<file path="src/rtl/pattern_step_gen.sv">
// Step-index generator feeding a 7-segment pattern decoder: a prescaled or
// single-stepped tick advances a 3-bit index in up/down/ping-pong/LFSR order.
module pattern_step_gen #(
    parameter int SHIFT = 2
) (
    input  logic       i_clk,
    input  logic       i_rst,
    input  logic       i_enable,
    input  logic       i_step,
    input  logic [1:0] i_mode,
    input  logic [2:0] i_speed,
    output logic [2:0] o_count,
    output logic       o_tick,
    output logic       o_dir
);

    localparam int PW = SHIFT + 3;

    typedef enum logic [1:0] {
        MODE_UP   = 2'd0,
        MODE_DOWN = 2'd1,
        MODE_PING = 2'd2,
        MODE_RAND = 2'd3
    } mode_e;

    logic [PW-1:0] presc_q, presc_d;
    logic [2:0]    count_q, count_d;
    logic          tick_q, tick_d;
    logic          dir_q, dir_d;
    logic [7:0]    lfsr_q, lfsr_d;

    logic [3:0]    mult;
    logic [PW:0]   period, period_m1;
    logic          free_step, man_step, step;
    logic [2:0]    pp_next;
    logic [7:0]    lfsr_adv;

    always_comb begin
        mult      = 4'd8 - {1'b0, i_speed};
        period    = (PW+1)'(mult) << SHIFT;
        period_m1 = period - (PW+1)'(1);

        // >= rather than == so a speed increase never forces a full wrap
        free_step = i_enable && ({1'b0, presc_q} >= period_m1);
        man_step  = !i_enable && i_step;
        step      = free_step || man_step;

        pp_next  = dir_q ? (count_q - 3'd1) : (count_q + 3'd1);
        lfsr_adv = {lfsr_q[6:0], lfsr_q[7] ^ lfsr_q[5] ^ lfsr_q[4] ^ lfsr_q[3]};

        presc_d = presc_q;
        count_d = count_q;
        dir_d   = dir_q;
        lfsr_d  = lfsr_q;
        tick_d  = step;

        if (i_enable) begin
            presc_d = free_step ? '0 : presc_q + PW'(1);
        end

        if (step) begin
            unique case (mode_e'(i_mode))
                MODE_UP:   count_d = count_q + 3'd1;
                MODE_DOWN: count_d = count_q - 3'd1;
                MODE_PING: begin
                    count_d = pp_next;
                    if (pp_next == 3'd7)      dir_d = 1'b1;
                    else if (pp_next == 3'd0) dir_d = 1'b0;
                end
                MODE_RAND: begin
                    lfsr_d  = lfsr_adv;
                    count_d = lfsr_adv[2:0];
                end
                default: ;
            endcase
        end
    end

    always_ff @(posedge i_clk) begin
        if (i_rst) begin
            presc_q <= '0;
            count_q <= 3'd0;
            tick_q  <= 1'b0;
            dir_q   <= 1'b0;
            lfsr_q  <= 8'hA5;
        end else begin
            presc_q <= presc_d;
            count_q <= count_d;
            tick_q  <= tick_d;
            dir_q   <= dir_d;
            lfsr_q  <= lfsr_d;
        end
    end

    assign o_count = count_q;
    assign o_tick  = tick_q;
    assign o_dir   = dir_q;

endmodule
</file>
<file path="config.mk">
export PLATFORM = asap7
export DESIGN_NAME = pattern_step_gen
export DESIGN_NICKNAME = d
export VERILOG_FILES = /design/src/rtl/pattern_step_gen.sv
export SDC_FILE = /design/constraint.sdc
export NUM_CORES = 1
export LEC_CHECK = 0
export ABC_AREA = 1
export BUFFER_PORTS_ARGS = -buffer_cell BUFx2_ASAP7_75t_R
export CAP_MARGIN = 25
export CORE_UTILIZATION = 59
export CORNER = BC
export CTS_CLUSTER_DIAMETER = 40
export DETAILED_ROUTE_END_ITERATION = 8
export PLACE_DENSITY = 0.82
export SLEW_MARGIN = 20
export SYNTH_ARGS = -nofsm -noshare
export SYNTH_HDL_FRONTEND = slang
export SYNTH_SLANG_ARGS = --single-unit
</file>
<file path="constraint.sdc">
# times in ps, capacitances in fF
create_clock -name i_clk -period 210 [get_ports i_clk]
set_input_delay 21 -clock i_clk [delete_from_list [all_inputs] [get_ports i_clk]]
set_output_delay 21 -clock i_clk [all_outputs]
set_load 5 [all_outputs]
</file>
# Word-level counts from Yosys, hierarchy flattened
# Cells that the tools add are included.
# word_totals
ram_bits,0
rom_bits,0
memories,0
latch_bits,0
register_bits,18
in_bits,9
# classes
n_div,0
magnitude_cmp,1
mux,5
reduce_logical,9
shift,0
bitwise_logic,3
add_sub_neg,5
eq_ne,4
multipliers,0
# op_table
cell,count
3-bit case mux with 4 select lines,1
5-bit by 6-bit greater-or-equal comparator with 1-bit output,1
6-bit by 1-bit subtractor with 6-bit output (second input constant),1
5-bit by 1-bit adder with 5-bit output (second input constant),1
5-bit 2-to-1 mux,1
2-bit equality test (second input constant),2
4-bit by 3-bit subtractor with 4-bit output (first input constant),1
3-bit by 1-bit adder with 3-bit output (second input constant),1
3-bit equality test (second input constant),1
3-bit zero test,1
3-bit 2-to-1 mux,1
3-bit AND reduction,1
3-bit by 1-bit subtractor with 3-bit output (second input constant),1
1-bit XOR,3
2-bit by 1-bit equality test with 1-bit output (second input constant),1
1-bit logical AND,2
2-bit zero test,1
1-bit 2-to-1 mux,2
2-bit AND reduction,1
2-bit nonzero test,1
1-bit zero test,1
1-bit logical OR,1

# Logic depth before layout (Yosys ltp)
# Gate-level depths: netlist of the first run.
# logic_depth
ltp_word,6
ltp_mapped,10
mapped_depth_nobuf,9

# Worst setup path after synthesis of the first run
# OpenSTA, ideal clock, no wires.
# synth_path
kind,flip-flop to flip-flop
start,reg presc_q[0]
end,reg lfsr_q[6]
slack_ps,34.0
path_buffers,1
t_required_ps,194.7
stages_incl_launch_ff,9
arrival_time_ps,160.7
cell_sequence,DFFHQNx1 -> NOR2x1 -> NAND2x1 -> AOI21x1 -> OAI21x1 -> AOI21x1 -> BUFx6f -> AND2x4 -> NOR2x2
# synth_via
elab_chain_len,4
# synth_rtl
element,line_no,source
from (decl),26,"logic [PW-1:0] presc_q, presc_d;"
from (signal assigned),87,presc_q <= presc_d;
5-bit by 6-bit greater-or-equal comparator with 1-bit output,44,"free_step = i_enable && ({1'b0, presc_q} >= period_m1);"
1-bit logical AND,44,
1-bit logical OR,46,step = free_step || man_step;
2-bit AND reduction (no source line),-,
to (signal assigned),91,lfsr_q <= lfsr_d;
to (decl),30,"logic [7:0] lfsr_q, lfsr_d;"
# Every way passes these cells.
# A chain may end at the register's enable or synchronous reset.

# Worst setup path in the final report of the first run
# Same ends and word-level chain as after synthesis.

==> results.toml, run 1 <==
[route]
antenna_left = 0
routed_wl_um = 294
drtIter0Drc = 17
drtPass1Iterations = 2
drc_errors = 0
via_per_inst = 5.54
via_count = 1296
post_drt_wl_per_cell_um = 1.26

[sta]
final.period_utilization = 0.888
grt_setup_unrepaired = "false"
tightest_slew_ps = 74.9
timing.setup.tns_ps = 0
final-max-slew-violation-count = 0
fmax_mhz = 5360
setup_viol = 0
finClkSkew_ps = 2.05
hold_viol = 0
slew_headroom = 0.766
period_minus_slack_ps = 187

[clock_tree]
postCtsSetupRepairBufs = 0
ctsResizeCount = 0
hold_buffers = 0
numCtsBuffers = 3
root_buffer = "BUFx2"
cts.sinks = 18
cts_max_level = 1
clkSlewWorstSetupHoldPaths_ps = 24
cts_tree = "built"
cts_buffer_depth = 2
clk_latency_ps = 34

[place]
hpwl_um = 252
place_congestion = 0.505
place_area_sq_um = 21.7
place.port_buffers = 13

[worst_setup_path]
cp-end-kind = "flop"
start_kind = "flop"
path_max_fanout = 7
critical_path_arrival_ps = 213
worst-setup-path-type = "reg -> reg"
worstPathRequired_ps = 236

[finish]
seqCellArea_sq_um = 5.25
diodes = 0
syn2layout_area_growth_pct = 10.7
final_layout_size_suffix_gt1_frac = 0.240
multi_input_area_sq_um = 12.5
fillCellCount = 198
stdcell_area_sq_um = 22.0
nets = 202

[logic_synthesis]
synth_seq_area_share = 0.264
synth-main-ff-cell = "DFFHQNx1"
synthArstFlopShare = 0
synthAdderAreaFrac = 0
syn-instance-count = 178
yosysWarnings = 1
synth_fp_nets = 187
synth_compound_area_frac = 0.218
ys_ff_latch = 18
synth_comb_area_leader = "simple AND/OR/NAND/NOR gates"
synth.distinct_cells = 22
syn_area_sq_um = 19.9
yosys.area_share.simple = 0.360
syn_avg_cell_area_sq_um = 0.112
synth-xor-area-share = 0.0484

[job]
cap_violations = 0

[global_routing]
overflow = 0
track_usage = 0.0654
grt_pass1_vias = 1298
grt_pass1_wl_um = 509
grt_max_degree = 11

[pwr]
swShare = 0.327
power.density_mw_per_mm2 = 13200
internal-power_uw = 196
max-vdd-ir-drop_mv = 6.57
clockPowerShare = 0.252
power_switching_uw = 94.9
combPwrFrac = 0.261
p_leak_nw = 13.5
power_frac_seq = 0.487

[floorplanning]
dieArea_sq_um = 60.9
die_height_um = 7.81
start_util = 0.607
ioPinCount = 14
die_width_um = 7.81
core.rowCount = 21
core_area_sq_um = 32.8

[status]
status = "finished clean"

[worst_hold_path]
hold_class = "in -> reg"
-- cells by family (layout without fill, tap and decap cells) --
group / after synthesis / count (layout)
AND/OR/NAND/NOR: 77 / 77
buffers and inverters: 39 / 53
AO/OA/AOI/OAI: 38 / 38
flip-flops: 18 / 18
XOR/XNOR: 6 / 6
-- critical path: stages (launching register included) --
cell and delay, ps:
DFFHQNx1 47, NOR2x1 20, NAND2x1 16, AOI21x1 10
OAI21x1 12, AOI21x1 20, BUFx3 27, AND2x4 19
NOR2x2 6
-- final timing paths --
kind / from / endpoint / slack [ps] / cells after the start
hold / removal: i_rst / o_count[2]$_SDFFE_PP0P_ / 2 / 2
setup / recovery: presc_q[0]$_SDFFE_PP0P_ / lfsr_q[6]$_SDFFE_PP0P_ / 23 / 8
hold reg to reg: lfsr_q[6]$_SDFFE_PP0P_ / lfsr_q[7]$_SDFFE_PP1P_ / 47 / 3
setup reg to reg: presc_q[0]$_SDFFE_PP0P_ / lfsr_q[6]$_SDFFE_PP0P_ / 23 / 8
-- cell usage after synthesis (2+ instances only) --
| cell type | instances | share of area |
|---|---|---|
| XOR2x2 | 4 | 0.032 |
| INVx1 | 28 | 0.062 |
| AO21x1 | 4 | 0.018 |
| NAND2x1 | 34 | 0.15 |
| BUFx6f | 2 | 0.015 |
| NOR2x1 | 20 | 0.088 |
| INVx2 | 4 | 0.012 |
| AND2x4 | 2 | 0.015 |
| XNOR2x2 | 2 | 0.016 |
| BUFx3 | 2 | 0.0088 |
| OR2x2 | 2 | 0.0088 |
| OAI21x1 | 17 | 0.10 |
| NOR2x2 | 4 | 0.029 |
| AOI21x1 | 16 | 0.094 |
| BUFx2 | 2 | 0.0073 |
| AND3x1 | 6 | 0.026 |
| DFFHQNx1 | 18 | 0.26 |
| AND2x2 | 7 | 0.031 |
-- cells in the final DEF, fill, tap and decap left out, types with 4 or more instances in the layout --
cell type	count
NAND2x1	34
INVx1	28
NOR2x1	20
DFFHQNx1	18
OAI21x1	17
AOI21x1	16
BUFx2	16
AND2x2	7
AND3x1	6
INVx2	4
NOR2x2	4
XOR2x2	4
AO21x1	4
BUFx3	4
-- per-stage QoR --
step | std cells | util | total power [mW] | hold slack [ps] | setup WS [ps]
floorplan | 178 | - | 0.213 | 31.6 | 34.0
finish | 234 | 0.672 | 0.291 | 2.21 | 23.5
global route | 234 | 0.672 | 0.298 | 1.93 | 17.3
global placement | 230 | 0.662 | 0.222 | 39.7 | 28.0
CTS | 234 | 0.672 | 0.292 | 1.17 | 24.3
detailed placement | 230 | 0.662 | 0.223 | 40.1 | 22.8
-- area by class of cell --
| type | instances | area share |
|---|---|---|
| multi-input cells | 121 | 0.566 |
| flip-flops and latches | 18 | 0.238 |
| inverters | 32 | 0.0662 |
| repair buffers | 17 | 0.0589 |
| well taps | 42 | 0.0556 |
| clock buffers | 4 | 0.0152 |
-- power by group through the flow --
| stage | combinational, mW | clock (mW) | sequential, mW |
|---|---|---|---|
| after floorplan | 0.0695 | 0 | 0.143 |
| after global placement | 0.0749 | 0 | 0.147 |
| after detailed placement | 0.0757 | 0 | 0.147 |
| after CTS | 0.0760 | 0.0741 | 0.142 |
| after global routing | 0.0791 | 0.0770 | 0.142 |
| final | 0.0757 | 0.0732 | 0.142 |
-- per-layer routing --
metal	up-vias	wire length, um	track usage
M1	569	-	-
M2	676	113	0.132
M3	39	151	0.142
M4	12	17	0.0153
M5	0	13	0.0281
M6	0	0	0
M7	-	0	0
-- registers in the layout (all words and copies together), names as in the netlist --
name / flops
o_count: 3
o_tick: 1
presc_q: 5
o_dir: 1
lfsr_q: 8
(Power assumes the default switching activity.)
==> inputs of run 2 (changes only) <==
- PLACE_DENSITY: 0.82 -> 0.87
==> run 2 against run 1 <==
Net effect: worst setup slack better by 0.67 ps; combinational power hardly changed; sequential share of layout area is 0.16 points higher; wire length is 1.7% lower; final cell count is 0.85% lower; critical path type unchanged; critical endpoint is now o_count[0]$_SDFFE_PP0P_; largest power group unchanged.
==> results.toml, run 2 (synthesis gave the netlist of run 1 again) <==
[clock_tree]
clk_latency_ps = 33
root_buffer = "BUFx2"
ctsResizeCount = 0
cts_tree = "built"
numCtsBuffers = 3
cts_max_level = 1
cts.sinks = 18
clkSlewWorstSetupHoldPaths_ps = 22
cts_buffer_depth = 2
postCtsSetupRepairBufs = 0
hold_buffers = 0

[pwr]
p_leak_nw = 13.3
total_power_uw = 277
max-vdd-ir-drop_mv = 6.60
power.density_mw_per_mm2 = 12600

[global_routing]
m2_usage = 0.132
top_usage_layer = "M3"
grtUsagem3 = 0.149
track_usage = 0.0663
overflow = 0
grt_max_degree = 10
use_m4 = 0.0167
grt_pass1_vias = 1359
grt_pass1_wl_um = 524

[route]
drtPass1Iterations = 2
drc_errors = 0
post_drt_wl_per_cell_um = 1.25
via_per_inst = 5.72
via_count = 1327
routed_wl_um = 289
drtIter0Drc = 14
antenna_left = 0

[sta]
tightest_slew_ps = 75.2
final-max-slew-violation-count = 0
finClkSkew_ps = 2.39
period_minus_slack_ps = 186
slew_headroom = 0.765
hold_viol = 0
timing.setup.tns_ps = 0
setup_viol = 0
fmax_mhz = 5380
grt_setup_unrepaired = "false"
final.period_utilization = 0.885

[worst_setup_path]
r2r_end = "o_count[0]$_SDFFE_PP0P_"
worst-setup-path-type = "reg -> reg"
reg2reg_depth = 8
worstPathRequired_ps = 233
cp-endpoint = "o_count[0]$_SDFFE_PP0P_"
r2r_start = "presc_q[0]$_SDFFE_PP0P_"
cp-end-kind = "flop"
critical_path_arrival_ps = 209
start_kind = "flop"
startpoint = "presc_q[0]$_SDFFE_PP0P_"
reg2reg_slack_ps = 24
path_max_fanout = 6

[floorplanning]
die_height_um = 7.81
die_width_um = 7.81
dieArea_sq_um = 60.9
core.rowCount = 21
start_util = 0.607
ioPinCount = 14
core_area_sq_um = 32.8

[finish]
syn2layout_area_growth_pct = 9.96
multi_input_area_sq_um = 12.5
diodes = 0
nets = 201
largest_reg_flops = 8
layout_commonest_cell = "NAND2x1"
final_cell_mix = "NAND2x1 (34), INVx1 (28), NOR2x1 (20)"
seqCellArea_sq_um = 5.25
final_layout_size_suffix_gt1_frac = 0.232
fillCellCount = 171
regMostFlops = "lfsr_q"

[job]
cap_violations = 0

[worst_hold_path]
hold_path_depth = 2
hold_class = "in -> reg"

[place]
place_congestion = 0.489
place.port_buffers = 13
hpwl_um = 249

[status]
status = "finished clean"
-- run 2: power by group --
part / leakage, nW / internal (mW) / switching [mW]
clock network: 0.130 / 0.0196 / 0.0393
registers: 2.80 / 0.135 / 0.00657
logic: 10.4 / 0.0298 / 0.0462
total: 13.3 / 0.185 / 0.0921
-- run 2: worst min-delay path by stage --
stage / start / slack, ps / endpoint
floorplan: i_enable / 32 / presc_q[1]$_SDFFE_PP0P_
global placement: i_rst / 39 / o_count[0]$_SDFFE_PP0P_
detailed placement: i_rst / 40 / o_count[0]$_SDFFE_PP0P_
CTS: i_rst / 2 / o_count[0]$_SDFFE_PP0P_
global route: i_rst / 3 / o_count[0]$_SDFFE_PP0P_
finish: i_rst / 3 / o_count[0]$_SDFFE_PP0P_
-- run 2: per-stage QoR --
step                worst slack, ps  instance area (sq um)  hold WS [ps]   util  instances
CTS                            24.4                   21.9          1.79  0.668        232
global placement               26.6                   21.7          39.5  0.661        229
floorplan                      34.0                   19.9          31.6      -        178
finish                         24.2                   21.9          3.09  0.668        232
detailed placement             24.5                   21.7          39.9  0.661        229
global route                   17.8                   21.9          2.72  0.668        232
-- run 2: metal layers --
layer / up-vias / routed length [um] / share of wire
M6: 0 / 0 / 0
M2: 693 / 101 / 0.35
M4: 14 / 20 / 0.069
M1: 566 / - / -
M7: - / 0 / 0
M3: 54 / 154 / 0.53
M5: 0 / 13 / 0.045
-- run 2: area by class of cell --
class,instances,share of cell area
Tap cell,42,0.0560
Timing Repair Buffer,16,0.0580
Multi-Input combinational cell,121,0.570
Sequential cell,18,0.240
Inverter,32,0.0666
Clock buffer,3,0.00999
-- run 2: critical path: stages, from the launching register on --
cell	delay, ps
DFFHQNx1	47
NOR2x1	20
NAND2x1	16
AOI21x1	10
OAI21x1	13
BUFx3	18
NAND2x1	18
OR2x2	23
AOI21x1	8
==> inputs of run 3 (changes only) <==
- REMOVE_ABC_BUFFERS: default -> 1
==> run 3 against run 2 <==
Net effect: sequential power hardly changed; sequential share of layout area is 0.22 points lower; fmax is 1.5% lower; flip-flop and latch count stayed put; critical endpoint is now o_count[2]$_SDFFE_PP0P_.
==> results.toml, run 3 (synthesis gave the netlist of run 1 again) <==
[route]
drc_errors = 0
drtPass1Iterations = 2
drtIter0Drc = 21
via_count = 1325
via_per_inst = 5.66
routed_wl_um = 298
antenna_left = 0
post_drt_wl_per_cell_um = 1.27

[finish]
nets = 202
multi_input_area_sq_um = 12.5
final_core_util = 0.674
layout_commonest_cell = "NAND2x1"
instances_no_fill = 234
fillCellCount = 189
final_cell_mix = "NAND2x1 (34), INVx1 (28), NOR2x1 (20)"
stdcell_area_sq_um = 22.1
diodes = 0
largest_reg_flops = 8
syn2layout_area_growth_pct = 11.0
seqCellArea_sq_um = 5.25
regMostFlops = "lfsr_q"
final_layout_size_suffix_gt1_frac = 0.240

[place]
place_ws_ps = 23.1
hpwl_um = 259
place_congestion = 0.466
place.port_buffers = 13
place_area_sq_um = 21.8
dp.cells = 230

[pwr]
combPwrFrac = 0.263
power_frac_seq = 0.490
internal-power_uw = 196
total_power_uw = 290
clockPowerShare = 0.247
swShare = 0.324
power_switching_uw = 93.8
p_leak_nw = 13.5
power.density_mw_per_mm2 = 13100
max-vdd-ir-drop_mv = 6.44

[worst_setup_path]
worstPathRequired_ps = 235
start_kind = "flop"
worst-setup-path-type = "reg -> reg"
critical_path_arrival_ps = 214
cp-end-kind = "flop"
path_max_fanout = 7

[floorplanning]
ioPinCount = 14
dieArea_sq_um = 60.9
die_width_um = 7.81
core.rowCount = 21
start_util = 0.607
core_area_sq_um = 32.8
die_height_um = 7.81

[sta]
final.period_utilization = 0.899
period_minus_slack_ps = 189
timing.setup.tns_ps = 0
final-max-slew-violation-count = 0
finalWorstSetupSlack_ps = 21.3
slew_headroom = 0.769
tightest_slew_ps = 73.8
hold_viol = 0
finClkSkew_ps = 2.24
grt_setup_unrepaired = "false"
fin_worst_hold_slack_ps = 3.31
setup_viol = 0
fmax_mhz = 5300

[global_routing]
grt_max_degree = 11
grt_pass1_vias = 1381
overflow = 0
track_usage = 0.0676
grt_pass1_wl_um = 538

[clock_tree]
postCtsSetupRepairBufs = 0
hold_buffers = 0
root_buffer = "BUFx2"
ctsResizeCount = 0
cts_max_level = 1
numCtsBuffers = 3
cts.sinks = 18
cts_buffer_depth = 2
clkSlewWorstSetupHoldPaths_ps = 23
cts_tree = "built"
clk_latency_ps = 33

[status]
status = "finished clean"

[job]
cap_violations = 0

[worst_hold_path]
hold_class = "in -> reg"
[run 3: cell types whose count changed in the layout (fill, tap and decap cells not counted), sizes merged]
cell / change
BUF: +2
[run 3: cell type report]
class | instances | area share
Inverter | 32 | 0.0660
Sequential cell | 18 | 0.238
Tap cell | 42 | 0.0554
Clock buffer | 4 | 0.0152
Timing Repair Buffer | 17 | 0.0614
Multi-Input combinational cell | 121 | 0.564
[run 3: worst paths after layout]
check                                             start                      end  slack (ps)  cells after the start
worst max register to register  o_count[1]$_SDFFE_PP0P_  o_count[2]$_SDFFE_PP0P_          21                      8
worst max-delay path            o_count[1]$_SDFFE_PP0P_  o_count[2]$_SDFFE_PP0P_          21                      8
worst min-delay path                              i_rst  o_count[2]$_SDFFE_PP0P_           3                      2
worst min register to register   lfsr_q[6]$_SDFFE_PP0P_   lfsr_q[7]$_SDFFE_PP1P_          48                      3
[run 3: power by group through the flow]
stage,logic (mW),clock network (mW),registers (mW)
final,0.0762,0.0714,0.142
after global placement,0.0748,0,0.147
after global routing,0.0795,0.0759,0.142
after CTS,0.0765,0.0723,0.142
after detailed placement,0.0763,0,0.147
after floorplan,0.0614,0,0.147
[run 3: routing by layer]
| metal | wire length (um) | track usage | share of wire | vias to the layer above |
|---|---|---|---|---|
| M3 | 164 | 0.156 | 0.55 | 40 |
| M4 | 14 | 0.0167 | 0.047 | 10 |
| M5 | 7 | 0.0151 | 0.023 | 0 |
| M2 | 112 | 0.138 | 0.38 | 706 |
| M6 | 0 | 0 | 0 | 0 |
| M1 | - | - | - | 569 |
| M7 | 0 | 0 | 0 | - |
[run 3: worst max-delay path: stages (launching register included)]
cell and delay [ps]:
DFFHQNx1 62, NAND2x1 30, INVx2 13, NAND2x1 14
AND3x1 23, NOR2x1 11, OAI21x1 7, NAND2x1 8
AOI21x1 9
